**src/rtl/seven_seg_scroll_display_if.sv**
```systemverilog
// Bundles the display's data, mode, button and pin signals between the
// calculator logic (master) and the seven-segment display driver (slave).
interface seven_seg_scroll_display_if #(
    parameter int DIGITS        = 4,
    parameter int VALUE_NIBBLES = 8
);
    logic [1:0]                   mode;
    logic [4*VALUE_NIBBLES-1:0]   value;
    logic [7*DIGITS-1:0]          raw_segs;
    logic                         up_button;
    logic                         down_button;
    logic                         center_button;
    logic [6:0]                   cathode;
    logic [DIGITS-1:0]            anode;
    logic [VALUE_NIBBLES-DIGITS:0] led;

    modport master (
        output mode, value, raw_segs, up_button, down_button, center_button,
        input  cathode, anode, led
    );

    modport slave (
        input  mode, value, raw_segs, up_button, down_button, center_button,
        output cathode, anode, led
    );
endinterface

```
**src/rtl/seven_seg_scroll_display.sv**
```systemverilog
// Multiplexed N-digit seven-segment driver with a button-scrolled hex window.
// Optional macro LEADING_ZERO_BLANK_EN blanks windowed nibbles above the top nonzero nibble.
module seven_seg_scroll_display #(
    parameter int DIGITS          = 4,
    parameter int VALUE_NIBBLES   = 8,
    parameter int REFRESH_DIV     = 100000,
    parameter int DEBOUNCE_CYCLES = 250000
) (
    input logic clk,
    input logic rst,
    seven_seg_scroll_display_if.slave bus
);
    localparam int MAXOFF = VALUE_NIBBLES - DIGITS;
    localparam int LED_W  = MAXOFF + 1;
    localparam int OFF_W  = (MAXOFF > 0) ? $clog2(MAXOFF + 1) : 1;
    localparam int IDX_W  = (DIGITS > 1) ? $clog2(DIGITS) : 1;
    localparam int NIB_W  = (VALUE_NIBBLES > 1) ? $clog2(VALUE_NIBBLES) : 1;
    localparam int PRE_W  = $clog2(REFRESH_DIV);
    localparam int DEB_W  = (DEBOUNCE_CYCLES > 1) ? $clog2(DEBOUNCE_CYCLES) : 1;

    logic [2:0]             btn_raw;
    logic [2:0]             sync1;
    logic [2:0]             sync2;
    logic [2:0]             level;
    logic [2:0][DEB_W-1:0]  deb_cnt;
    logic [2:0]             press;
    logic [OFF_W-1:0]       offset;
    logic [PRE_W-1:0]       prescaler;
    logic [IDX_W-1:0]       idx;
    logic [NIB_W-1:0]       nib_sel;
    logic [3:0]             nibble;
    logic [6:0]             raw_pat;
    logic [DIGITS-1:0]      anode_one;
    logic [DIGITS-1:0]      anode_next;
    logic [6:0]             cathode_next;
    logic [LED_W-1:0]       led_next;
`ifdef LEADING_ZERO_BLANK_EN
    logic [NIB_W-1:0]       top_nz;
    logic                   blank_nib;
`endif

    function automatic logic [6:0] hex_glyph(input logic [3:0] n);
        case (n)
            4'h0: hex_glyph = 7'b1111110;
            4'h1: hex_glyph = 7'b0110000;
            4'h2: hex_glyph = 7'b1101101;
            4'h3: hex_glyph = 7'b1111001;
            4'h4: hex_glyph = 7'b0110011;
            4'h5: hex_glyph = 7'b1011011;
            4'h6: hex_glyph = 7'b1011111;
            4'h7: hex_glyph = 7'b1110000;
            4'h8: hex_glyph = 7'b1111111;
            4'h9: hex_glyph = 7'b1111011;
            4'hA: hex_glyph = 7'b1110111;
            4'hB: hex_glyph = 7'b0011111;
            4'hC: hex_glyph = 7'b1001110;
            4'hD: hex_glyph = 7'b0111101;
            4'hE: hex_glyph = 7'b1001111;
            default: hex_glyph = 7'b1000111;
        endcase
    endfunction

    assign btn_raw = {bus.center_button, bus.down_button, bus.up_button};

    // Synchronize, then flip each debounced level only after a full run of differing samples.
    always_ff @(posedge clk or posedge rst) begin
        if (rst) begin
            sync1   <= '0;
            sync2   <= '0;
            level   <= '0;
            deb_cnt <= '0;
        end else begin
            sync1 <= btn_raw;
            sync2 <= sync1;
            for (int b = 0; b < 3; b++) begin
                if (sync2[b] == level[b]) begin
                    deb_cnt[b] <= '0;
                end else if (deb_cnt[b] == DEB_W'(DEBOUNCE_CYCLES - 1)) begin
                    level[b]   <= ~level[b];
                    deb_cnt[b] <= '0;
                end else begin
                    deb_cnt[b] <= deb_cnt[b] + 1'b1;
                end
            end
        end
    end

    always_comb begin
        press = '0;
        for (int b = 0; b < 3; b++) begin
            press[b] = sync2[b] & ~level[b] & (deb_cnt[b] == DEB_W'(DEBOUNCE_CYCLES - 1));
        end
    end

    // Window offset: center wins, opposing up/down cancel, window pinned at 0 outside hex mode.
    always_ff @(posedge clk or posedge rst) begin
        if (rst) begin
            offset <= '0;
        end else if (bus.mode != 2'b01) begin
            offset <= '0;
        end else if (press[2]) begin
            offset <= '0;
        end else if (press[0] && !press[1] && offset != OFF_W'(MAXOFF)) begin
            offset <= offset + 1'b1;
        end else if (press[1] && !press[0] && offset != '0) begin
            offset <= offset - 1'b1;
        end
    end

    always_ff @(posedge clk or posedge rst) begin
        if (rst) begin
            prescaler <= '0;
            idx       <= '0;
        end else if (prescaler == PRE_W'(REFRESH_DIV - 1)) begin
            prescaler <= '0;
            idx       <= (idx == IDX_W'(DIGITS - 1)) ? '0 : idx + 1'b1;
        end else begin
            prescaler <= prescaler + 1'b1;
        end
    end

    always_comb begin
        nib_sel = NIB_W'(offset) + NIB_W'(idx);
        nibble  = '0;
        for (int n = 0; n < VALUE_NIBBLES; n++) begin
            if (nib_sel == NIB_W'(n)) nibble = bus.value[4*n +: 4];
        end
        raw_pat   = '0;
        anode_one = '1;
        for (int k = 0; k < DIGITS; k++) begin
            if (idx == IDX_W'(k)) begin
                raw_pat      = bus.raw_segs[7*k +: 7];
                anode_one[k] = 1'b0;
            end
        end
`ifdef LEADING_ZERO_BLANK_EN
        top_nz = '0;
        for (int n = 1; n < VALUE_NIBBLES; n++) begin
            if (bus.value[4*n +: 4] != 4'h0) top_nz = NIB_W'(n);
        end
        blank_nib = (nib_sel > top_nz);
`endif
        anode_next   = anode_one;
        cathode_next = 7'b1111111;
        case (bus.mode)
            2'b00: cathode_next = 7'b1111110;
            2'b01: begin
`ifdef LEADING_ZERO_BLANK_EN
                cathode_next = blank_nib ? 7'b1111111 : ~hex_glyph(nibble);
`else
                cathode_next = ~hex_glyph(nibble);
`endif
            end
            2'b10: cathode_next = ~raw_pat;
            default: anode_next = '1;
        endcase
        led_next = '0;
        if (bus.mode == 2'b01) begin
            for (int j = 0; j < LED_W; j++) begin
                if (offset == OFF_W'(j)) led_next[j] = 1'b1;
            end
        end
    end

    // Anode, cathode and LED bar all register on the same edge.
    always_ff @(posedge clk or posedge rst) begin
        if (rst) begin
            bus.anode   <= '1;
            bus.cathode <= 7'b1111111;
            bus.led     <= '0;
        end else begin
            bus.anode   <= anode_next;
            bus.cathode <= cathode_next;
            bus.led     <= led_next;
        end
    end
endmodule

```
**src/flat_wrapper.sv**
```systemverilog
// flat-port wrapper written by rule: the top's interface ports become plain ports
module seven_seg_scroll_display_flat 
#(
    parameter int DIGITS          = 4,
    parameter int VALUE_NIBBLES   = 8,
    parameter int REFRESH_DIV     = 100000,
    parameter int DEBOUNCE_CYCLES = 250000
)
  (clk, rst, bus_mode, bus_value, bus_raw_segs, bus_up_button, bus_down_button, bus_center_button, bus_cathode, bus_anode, bus_led);
  seven_seg_scroll_display_if #(.DIGITS(DIGITS), .VALUE_NIBBLES(VALUE_NIBBLES)) bus_i ();
  input logic clk;
  input logic rst;
  input wire logic [$bits(bus_i.mode)-1:0] bus_mode;
  input wire logic [$bits(bus_i.value)-1:0] bus_value;
  input wire logic [$bits(bus_i.raw_segs)-1:0] bus_raw_segs;
  input wire logic [$bits(bus_i.up_button)-1:0] bus_up_button;
  input wire logic [$bits(bus_i.down_button)-1:0] bus_down_button;
  input wire logic [$bits(bus_i.center_button)-1:0] bus_center_button;
  output wire logic [$bits(bus_i.cathode)-1:0] bus_cathode;
  output wire logic [$bits(bus_i.anode)-1:0] bus_anode;
  output wire logic [$bits(bus_i.led)-1:0] bus_led;
  assign bus_i.mode = bus_mode;
  assign bus_i.value = bus_value;
  assign bus_i.raw_segs = bus_raw_segs;
  assign bus_i.up_button = bus_up_button;
  assign bus_i.down_button = bus_down_button;
  assign bus_i.center_button = bus_center_button;
  assign bus_cathode = bus_i.cathode;
  assign bus_anode = bus_i.anode;
  assign bus_led = bus_i.led;
  seven_seg_scroll_display #(.DIGITS(DIGITS), .VALUE_NIBBLES(VALUE_NIBBLES), .REFRESH_DIV(REFRESH_DIV), .DEBOUNCE_CYCLES(DEBOUNCE_CYCLES)) u_core (.clk(clk), .rst(rst), .bus(bus_i));
endmodule
```
**config.mk**
```make
export PLATFORM = asap7
export DESIGN_NAME = seven_seg_scroll_display_flat
export DESIGN_NICKNAME = d
export VERILOG_FILES = /design/src/rtl/seven_seg_scroll_display_if.sv /design/src/rtl/seven_seg_scroll_display.sv /design/src/flat_wrapper.sv
export SDC_FILE = /design/constraint.sdc
export NUM_CORES = 1
export LEC_CHECK = 0
export BUFFER_PORTS_ARGS = -buffer_cell BUFx2_ASAP7_75t_R
export CAP_MARGIN = 5
export CORE_MARGIN = 1
export CORE_UTILIZATION = 43
export CORNER = TC
export CTS_CLUSTER_SIZE = 14
export DETAILED_ROUTE_END_ITERATION = 7
export RECOVER_POWER = 50
export SYNTH_ARGS = -nofsm -noshare
export SYNTH_HDL_FRONTEND = slang
export SYNTH_SLANG_ARGS = --single-unit
```
**constraint.sdc**
```tcl
# times in ps, capacitances in fF
create_clock -name clk -period 783 [get_ports clk]
set_clock_uncertainty 15 [all_clocks]
set_input_delay 78.3 -clock clk [delete_from_list [all_inputs] [get_ports clk]]
set_output_delay 78.3 -clock clk [all_outputs]
set_load 1 [all_outputs]
```
==> results.json, run 1 <==
{
  "status": "finished, violations left",
  "violations": "max-slew violations",
  "portBuffers": 82,
  "worst_pin_slew_ps": 391,
  "reg2regPathDepth": 9,
  "globalRouteOverflowTotal": 0,
  "cp.arrival_ps": 685,
  "finalHoldViolations": 0,
  "num_vias": 5680,
  "path_depth": 9,
  "syn_avg_cell_area_um2": 0.146,
  "cts_hold_buf": 3,
  "end_kind": "flop",
  "nNetsFinal": 810,
  "cp_num_buf_inv": 2,
  "syn_area_um2": 81.7,
  "fmax_mhz": 1570,
  "hpwl_um": 1130,
  "grt_pass1_wl_um": 2480,
  "die_w_um": 15.8,
  "cp-start-kind": "flop",
  "netlist_instances": 561,
  "post-cts-setup-buffers": 0,
  "ff_latch_area_um2": 38.3,
  "max_stage_delay_ps": 152,
  "synth_top_area_frac": 0.469,
  "cts.repair.resized": 0,
  "period_needed_ps": 639,
  "path_class": "reg -> reg",
  "dp_slack_ps": 159,
  "multi_input_area_um2": 39.5,
  "first_global_vias": 5285,
  "clk_path_buf_depth": 2,
  "drv_slew": 43,
  "cap_violations": 0,
  "grt_usage": 0.0754,
  "avgRoutedWirePerCell_um": 1.78,
  "crit_fanout": 12,
  "grt_max_degree": 61,
  "worstPathRequired_ps": 829,
  "seqPwrFrac": 0.468,
  "critPathTopFamily": "adder cells",
  "row_count": 50,
  "die_h_um": 15.8,
  "max-vdd-ir-drop_mv": 1.07,
  "yosysTopAreaCell": "DFFASRHQNx1",
  "p_comb_frac": 0.142,
  "p_sw_uw": 71.6,
  "max_slew_margin": -0.223,
  "switching_share": 0.344,
  "clock_sinks": 101,
  "start_util": 0.441,
  "viasPerCell": 6.71,
  "post-route-period-util": 0.816,
  "synth-seq-cells": 101,
  "p_int_uw": 136,
  "tritoncts": "built",
  "ioPinCount": 83,
  "drive_gt1_frac": 0.308,
  "synthTopCellsByArea": "DFFASRHQNx1 47%, AND3x1 5.7%, NAND2x1 5.5%",
  "min_from": "bus_down_button",
  "power_density_nw_per_um2": 2170,
  "yosysWarnings": 1,
  "fin_tns_setup_ps": 0,
  "numCtsBuffers": 9,
  "synthFlopType": "DFFASRHQNx1",
  "clk_pin_slew_ps": 31,
  "rsz0062_at_grt": "false",
  "yosysUniqueCellTypes": 33,
  "p_clk_frac": 0.389,
  "htree_levels": 3,
  "worstHoldEndpoint": "u_core.sync1[1]",
  "hold_depth": 2,
  "worst_slack_ps": 144,
  "place_congestion": 0.633,
  "crit_chain": "INVx1, FAx1, INVx1, AND4x1, OR4x1, AO221x1, AND2x2, OR4x1, OA211x2",
  "setup_viol": 0,
  "ys_seq_area_frac": 0.469,
  "nFillCells": 999,
  "root_buffer": "BUFx4",
  "ys_async_sr_fraction": 1.00,
  "drc": 0,
  "ant_nets": 0,
  "hold_class": "in -> reg",
  "p_leak_nw": 66.9,
  "drtIter0Drc": 181,
  "r2r-end": "u_core.bus.cathode[3]",
  "drt_wl_total_um": 1500,
  "die-area_um2": 249,
  "slowest_stage": "FAx1",
  "diodes": 0,
  "reg2reg_from": "u_core.idx[1]",
  "clkLatencyLatePin_ps": 67,
  "area_growth_pct": 17.4,
  "reg2reg_setup_slack_ps": 144,
  "fp.coreArea_um2": 185,
  "dr.pass1.iters": 4
}
-- sequential cells by signal (all words and copies together) (netlist names) --
register	count
u_core.bus.anode	4
u_core.bus.cathode	7
u_core.bus.led	5
u_core.deb_cnt	54
u_core.idx	2
u_core.level	3
u_core.offset	3
u_core.prescaler	17
u_core.sync1	3
u_core.sync2	3
-- cells by family (layout without fill, tap and decap cells) --
logic type / after synthesis / after routing / share of synthesized area
AO/OA/AOI/OAI: 72 / 72 / 0.101
other: 1 / 101 / 0.000535
XOR/XNOR: 34 / 34 / 0.0671
buffers and inverters: 76 / 162 / 0.0468
flip-flops: 101 / 101 / 0.469
adder cells (fa/ha/maj): 2 / 2 / 0.00410
AND/OR/NAND/NOR: 275 / 275 / 0.312
-- worst reg2reg max path, stage delays in order (launching register included) --
cell and delay [ps]:
DFFASRHQNx1 99, INVx1 66, FAx1 152, INVx1 73, AND4x1 31, OR4x1 43
AO221x1 49, AND2x2 34, OR4x1 37, OA211x2 36
-- cells in the final DEF, fill, tap and decap left out, drive strengths merged, types with 29 or more instances in the layout --
cell type and n:
NAND2 51, BUF 98, AND2 46, AND4 31, TIEHI 101, OR3 29
INV 63, DFFASRHQN 101, AND3 53
-- synthesized netlist by cell type (3+ instances only) --
| master | number |
|---|---|
| OR4x1 | 10 |
| AO221x1 | 4 |
| AND2x2 | 46 |
| DFFASRHQNx1 | 101 |
| AND5x1 | 4 |
| XNOR2x2 | 12 |
| OA211x2 | 13 |
| OR3x1 | 29 |
| INVx1 | 59 |
| AO21x1 | 16 |
| XOR2x2 | 20 |
| OR2x2 | 20 |
| OR5x1 | 17 |
| AND4x1 | 31 |
| BUFx2 | 17 |
| OAI21x1 | 14 |
| OA21x2 | 13 |
| NAND2x1 | 51 |
| AOI21x1 | 3 |
| AND3x1 | 53 |
| NOR2x1 | 11 |
-- power by group through the flow --
stage	logic [mW]	clock network [mW]	registers, mW
3_5_place_dp	0.0294	0	0.101
6_report	0.0296	0.0810	0.0974
2_1_floorplan	0.0202	0	0.100
3_3_place_gp	0.0293	0	0.101
5_1_grt	0.0316	0.0881	0.0975
4_1_cts	0.0297	0.0837	0.0974
-- worst max-delay path by stage --
stage / start / endpoint / slack (ps)
global route: u_core.idx[1] / u_core.bus.cathode[3] / 121
detailed placement: u_core.idx[1] / u_core.bus.cathode[3] / 159
finish: u_core.idx[1] / u_core.bus.cathode[3] / 144
floorplan: rst / u_core.bus.anode[0] / 287
global placement: u_core.idx[1] / u_core.bus.cathode[3] / 173
CTS: u_core.idx[1] / u_core.bus.cathode[3] / 151
-- layout make-up --
type	instances	share of cell area
well taps	100	0.0304
clock inverters	5	0.00760
inverters	59	0.0269
clock buffers	11	0.0111
tie cells	101	0.0461
flip-flops and latches	101	0.399
multi-input cells	383	0.412
repair buffers	87	0.0661
-- layer usage --
layer,up-vias,GRT usage,wire length (um)
M2,3106,0.176,576
M5,0,0.0259,61
M4,58,0.0235,138
M6,0,0,0
M1,2203,-,-
M7,-,0,0
M3,313,0.146,727
-- through the flow --
stage / cells / hold slack, ps / total power [mW] / instance area [um2] / utilization
floorplan: 661 / 31.6 / 0.121 / 86.1 / -
global placement: 828 / 33.4 / 0.130 / 93.9 / 0.507
detailed placement: 828 / 32.7 / 0.130 / 93.9 / 0.507
CTS: 847 / 5.68 / 0.211 / 95.9 / 0.518
global route: 847 / 0.911 / 0.217 / 95.9 / 0.518
finish: 847 / 9.49 / 0.208 / 95.9 / 0.518
(Power assumes the default switching activity.)
==> run 2, diff against run 1 <==
==> constraint.sdc (replaced) <==
# times in ps, capacitances in fF
create_clock -name clk -period 663 [get_ports clk]
set_clock_uncertainty 15 [all_clocks]
set_input_delay 66.3 -clock clk [delete_from_list [all_inputs] [get_ports clk]]
set_output_delay 66.3 -clock clk [all_outputs]
set_load 1 [all_outputs]
==> results.json, run 2 (synthesized netlist as in run 1, its figures left out) <==
{
  "status": "finished, violations left",
  "grt_usage": 0.0760,
  "power_uw": 250,
  "hold_class": "in -> reg",
  "grt_pass1_wl_um": 2490,
  "crit_chain": "INVx1, FAx1, INVx1, AND4x1, OR4x1, OR3x1, AND2x2, AND3x1, OR5x1",
  "htree_levels": 3,
  "nFillCells": 979,
  "regMostFlops": "u_core.deb_cnt",
  "drtIter0Drc": 237,
  "crit_fanout": 11,
  "post-route-period-util": 0.918,
  "tritoncts": "built",
  "dr_wl_m4_um": 148,
  "cp-start-kind": "flop",
  "p_int_uw": 166,
  "layout_common_cells": "101 x DFFASRHQNx1, 101 x TIEHIx1, 92 x BUFx2, 59 x INVx1, 53 x AND3x1",
  "start_util": 0.441,
  "diodes": 0,
  "p_sw_uw": 84.3,
  "path_class": "reg -> reg",
  "worst_pin_slew_ps": 391,
  "numCtsBuffers": 9,
  "final_area_um2": 96.6,
  "fin_tns_setup_ps": 0,
  "die-area_um2": 249,
  "post-cts-setup-buffers": 0,
  "globalRouteOverflowTotal": 0,
  "clk_path_buf_depth": 2,
  "portBuffers": 82,
  "ant_nets": 0,
  "placed_area_um2": 94.0,
  "violations": "max-slew violations",
  "row_count": 50,
  "clkLatencyLatePin_ps": 68,
  "p_comb_frac": 0.142,
  "clock_sinks": 101,
  "power_density_nw_per_um2": 2590,
  "place_congestion": 0.654,
  "max-vdd-ir-drop_mv": 0.954,
  "place_inst": 829,
  "setup_viol": 0,
  "seqPwrFrac": 0.460,
  "first_global_vias": 5404,
  "period_needed_ps": 608,
  "avgRoutedWirePerCell_um": 1.80,
  "switching_share": 0.337,
  "ioPinCount": 83,
  "drt-m2-wl_um": 574,
  "slowest_stage": "FAx1",
  "cts.repair.resized": 0,
  "die_h_um": 15.8,
  "cp.arrival_ps": 655,
  "num_vias": 5820,
  "drc": 0,
  "worstPathRequired_ps": 710,
  "cpMostUsedCell": "INVx1",
  "instances_no_fill": 852,
  "cts_hold_buf": 6,
  "drive_gt1_frac": 0.313,
  "final_core_util": 0.521,
  "largest_reg_flops": 54,
  "clk_pin_slew_ps": 30,
  "dr.pass1.iters": 4,
  "hpwl_um": 1150,
  "max_stage_delay_ps": 145,
  "grt_max_degree": 61,
  "m3_length_um": 761,
  "drt_wl_total_um": 1540,
  "fmax_mhz": 1640,
  "rsz0062_at_grt": "false",
  "max_slew_margin": -0.221,
  "root_buffer": "BUFx4",
  "area_growth_pct": 18.2,
  "die_w_um": 15.8,
  "cp_num_buf_inv": 2,
  "p_leak_nw": 67.5,
  "viasPerCell": 6.83,
  "fp.coreArea_um2": 185,
  "critPathTopFamily": "simple AND/OR/NAND/NOR gates",
  "nNetsFinal": 815,
  "drv_slew": 43,
  "end_kind": "flop",
  "p_clk_frac": 0.398,
  "finalHoldViolations": 0,
  "cap_violations": 0,
  "largest_registers": "u_core.deb_cnt x54, u_core.prescaler x17, u_core.bus.cathode x7"
}
## run 2: changes by cell type in the layout (fill, tap and decap cells not counted)
cell	change
BUFx3	+1
INVx8	-1
BUFx10	+1
BUFx2	+3
CKINVDCx5p33	+1
## run 2: layout make-up
class | instances | area, um2 | share of cell area
Multi-Input combinational cell | 383 | 39.5 | 0.409
Sequential cell | 101 | 38.3 | 0.396
Timing Repair Buffer | 92 | 6.72 | 0.0696
Tie cell | 101 | 4.42 | 0.0457
Tap cell | 100 | 2.92 | 0.0302
Inverter | 59 | 2.58 | 0.0267
Clock buffer | 11 | 1.20 | 0.0124
Clock inverter | 5 | 0.904 | 0.00936
## run 2: worst reg2reg max path: cells and delay by family (launching register included)
family	cells	stage delay (ps)
fa+ha+maj	1	145
buf+inv	2	118
simple gates	6	225
flops	1	101
## run 2: final timing paths
kind / startpoint / end / slack (ps) / cells after the start
max in group asynchronous: rst / u_core.prescaler[15] / 296 / 4
setup / recovery: u_core.offset[1] / u_core.bus.cathode[5] / 55 / 9
min in group asynchronous: rst / u_core.sync2[2] / 96 / 3
setup reg to reg: u_core.offset[1] / u_core.bus.cathode[5] / 55 / 9
hold / removal: bus_mode[1] / u_core.bus.cathode[0] / 6 / 2
hold reg to reg: u_core.sync1[1] / u_core.sync2[1] / 30 / 1
## run 2: metrics by stage
step	hold WS, ps	setup slack (ps)
6_report	5.79	54.6
5_1_grt	1.80	35.6
4_1_cts	3.99	64.4
3_5_place_dp	33.4	68.6
3_3_place_gp	32.9	75.8
2_1_floorplan	31.6	168
## run 2: power groups by stage
stage | Combinational [mW] | Sequential, mW | Clock [mW]
after floorplan | 0.0238 | 0.119 | 0
after global placement | 0.0345 | 0.119 | 0
after detailed placement | 0.0347 | 0.119 | 0
after CTS | 0.0354 | 0.115 | 0.103
after global routing | 0.0376 | 0.115 | 0.107
final | 0.0355 | 0.115 | 0.0996
## run 2: per-layer routing
metal  up-vias  track usage
M3         302        0.153
M6           2            0
M7           -            0
M1        2213            -
M5           2       0.0221
M2        3243        0.172
M4          58       0.0259
==> run 3, diff against run 2 <==
--- a/config.mk
+++ b/config.mk
@@ -7,11 +7,14 @@
 export LEC_CHECK = 0
 export BUFFER_PORTS_ARGS = -buffer_cell BUFx2_ASAP7_75t_R
 export CAP_MARGIN = 5
+export CELL_PAD_IN_SITES_DETAIL_PLACEMENT = 2
+export CELL_PAD_IN_SITES_GLOBAL_PLACEMENT = 2
 export CORE_MARGIN = 1
-export CORE_UTILIZATION = 43
+export CORE_UTILIZATION = 40
 export CORNER = TC
 export CTS_CLUSTER_SIZE = 14
 export DETAILED_ROUTE_END_ITERATION = 7
+export PLACE_DENSITY_LB_ADDON = 0.1
 export RECOVER_POWER = 50
 export SYNTH_ARGS = -nofsm -noshare
 export SYNTH_HDL_FRONTEND = slang
==> results.json, run 3 (synthesized netlist as in run 1, its figures left out) <==
{
  "die_w_um": 16.3,
  "drc": 0,
  "end_kind": "flop",
  "tritoncts": "built",
  "worstPathRequired_ps": 711,
  "rsz0062_at_grt": "false",
  "fp.coreArea_um2": 200,
  "fmax_mhz": 1620,
  "avgRoutedWirePerCell_um": 2.11,
  "worst_pin_slew_ps": 571,
  "place_congestion": 0.588,
  "diodes": 0,
  "portBuffers": 82,
  "min_from": "bus_mode[1]",
  "grt_pass1_wl_um": 2890,
  "crit_fanout": 11,
  "setup_viol": 0,
  "post-cts-setup-buffers": 0,
  "clkLatencyLatePin_ps": 69,
  "crit_chain": "INVx1, FAx1, INVx1, AND4x1, OR4x1, AO221x1, AND2x2, OR4x1, OA211x2",
  "period_needed_ps": 617,
  "path_class": "reg -> reg",
  "p_leak_nw": 67.7,
  "drt_wl_total_um": 1800,
  "drtIter0Drc": 168,
  "hpwl_um": 1360,
  "largest_registers": "u_core.deb_cnt x54, u_core.prescaler x17, u_core.bus.cathode x7",
  "numCtsBuffers": 9,
  "fin_tns_setup_ps": 0,
  "reg2reg_from": "u_core.offset[1]",
  "startpoint": "u_core.offset[1]",
  "worst_slack_ps": 46.0,
  "globalRouteOverflowTotal": 0,
  "regMostFlops": "u_core.deb_cnt",
  "cts.repair.resized": 0,
  "htree_levels": 3,
  "max_stage_delay_ps": 144,
  "cp.arrival_ps": 665,
  "drv_slew": 62,
  "clk_path_buf_depth": 2,
  "grt_max_degree": 62,
  "cap_violations": 1,
  "area_growth_pct": 18.2,
  "status": "finished, violations left",
  "clk_pin_slew_ps": 31,
  "hold_slack_ps": 6.55,
  "drive_gt1_frac": 0.313,
  "viasPerCell": 6.77,
  "ioPinCount": 83,
  "cts_hold_buf": 6,
  "layout_common_cells": "101 x DFFASRHQNx1, 101 x TIEHIx1, 91 x BUFx2, 59 x INVx1, 53 x AND3x1",
  "dp_slack_ps": 54.9,
  "num_vias": 5795,
  "final_core_util": 0.483,
  "largest_reg_flops": 54,
  "finalHoldViolations": 0,
  "grt_usage": 0.0839,
  "post-route-period-util": 0.931,
  "max_slew_margin": -0.784,
  "start_util": 0.408,
  "first_global_vias": 5893,
  "cp-start-kind": "flop",
  "nFillCells": 1317,
  "die-area_um2": 265,
  "slowest_stage": "FAx1",
  "root_buffer": "BUFx4",
  "max-vdd-ir-drop_mv": 0.975,
  "clock_sinks": 101,
  "row_count": 52,
  "violations": "max-capacitance violations, max-slew violations",
  "ant_nets": 0,
  "nNetsFinal": 815,
  "die_h_um": 16.3,
  "hold_class": "in -> reg",
  "dr.pass1.iters": 4,
  "power_density_nw_per_um2": 2660
}
run 3: cell count changes in the layout (fill, tap and decap cells not counted):
cell	change
BUFx10	-1
INVx3	-1
CKINVDCx5p33	-2
INVx4	+2
INVx5	-1
BUFx8	+2
BUFx2	-1
CKINVDCx6p67	+1
INVx6	+1
run 3: metrics by stage:
stage	std cells	total power, mW	cell area [um2]
after floorplan	661	0.142	86.1
after global placement	834	0.154	94.2
after detailed placement	834	0.154	94.2
after CTS	856	0.258	96.7
after global routing	856	0.266	96.6
final	856	0.257	96.6
run 3: metal layers:
layer	track usage	vias up	routed length, um
M2	0.198	3290	741
M1	-	2213	-
M5	0.0179	0	38
M3	0.174	249	899
M6	0	0	0
M4	0.0182	43	125
M7	0	-	0
run 3: area by class of cell:
type                       count  area [um2]  area share
clock buffer                  11        1.27      0.0131
timing repair buffer          92        6.72      0.0696
tap                          104        3.03      0.0314
tie                          101        4.42      0.0457
inverter                      59        2.58      0.0267
clock inverter                 5       0.729     0.00755
sequential                   101        38.3       0.396
multi-input combinational    383        39.5       0.409
run 3: worst max-delay path, delay by kind of cell, from the launching register on:
kind	cells	cell delay, ps
AOI/OAI and AO/OA	2	86
adders and majority gates	1	144
buffers and inverters	2	119
DFF	1	101
and+or+nand+nor	4	145
run 3: worst paths after layout:
check,to,slack [ps],cells past startpoint
max,u_core.bus.cathode[3],46,9
min,u_core.bus.cathode[0],7,2
max reg2reg,u_core.bus.cathode[3],46,9
min reg2reg,u_core.sync2[0],30,1
max in group asynchronous,u_core.prescaler[13],255,3
min in group asynchronous,u_core.deb_cnt[16],129,2
run 3: report_power, final:
part | switching, mW | internal [mW] | total (mW)
logic | 0.0196 | 0.0163 | 0.0359
registers | 0.00259 | 0.112 | 0.115
clock network | 0.0662 | 0.0394 | 0.106
total | 0.0884 | 0.168 | 0.257
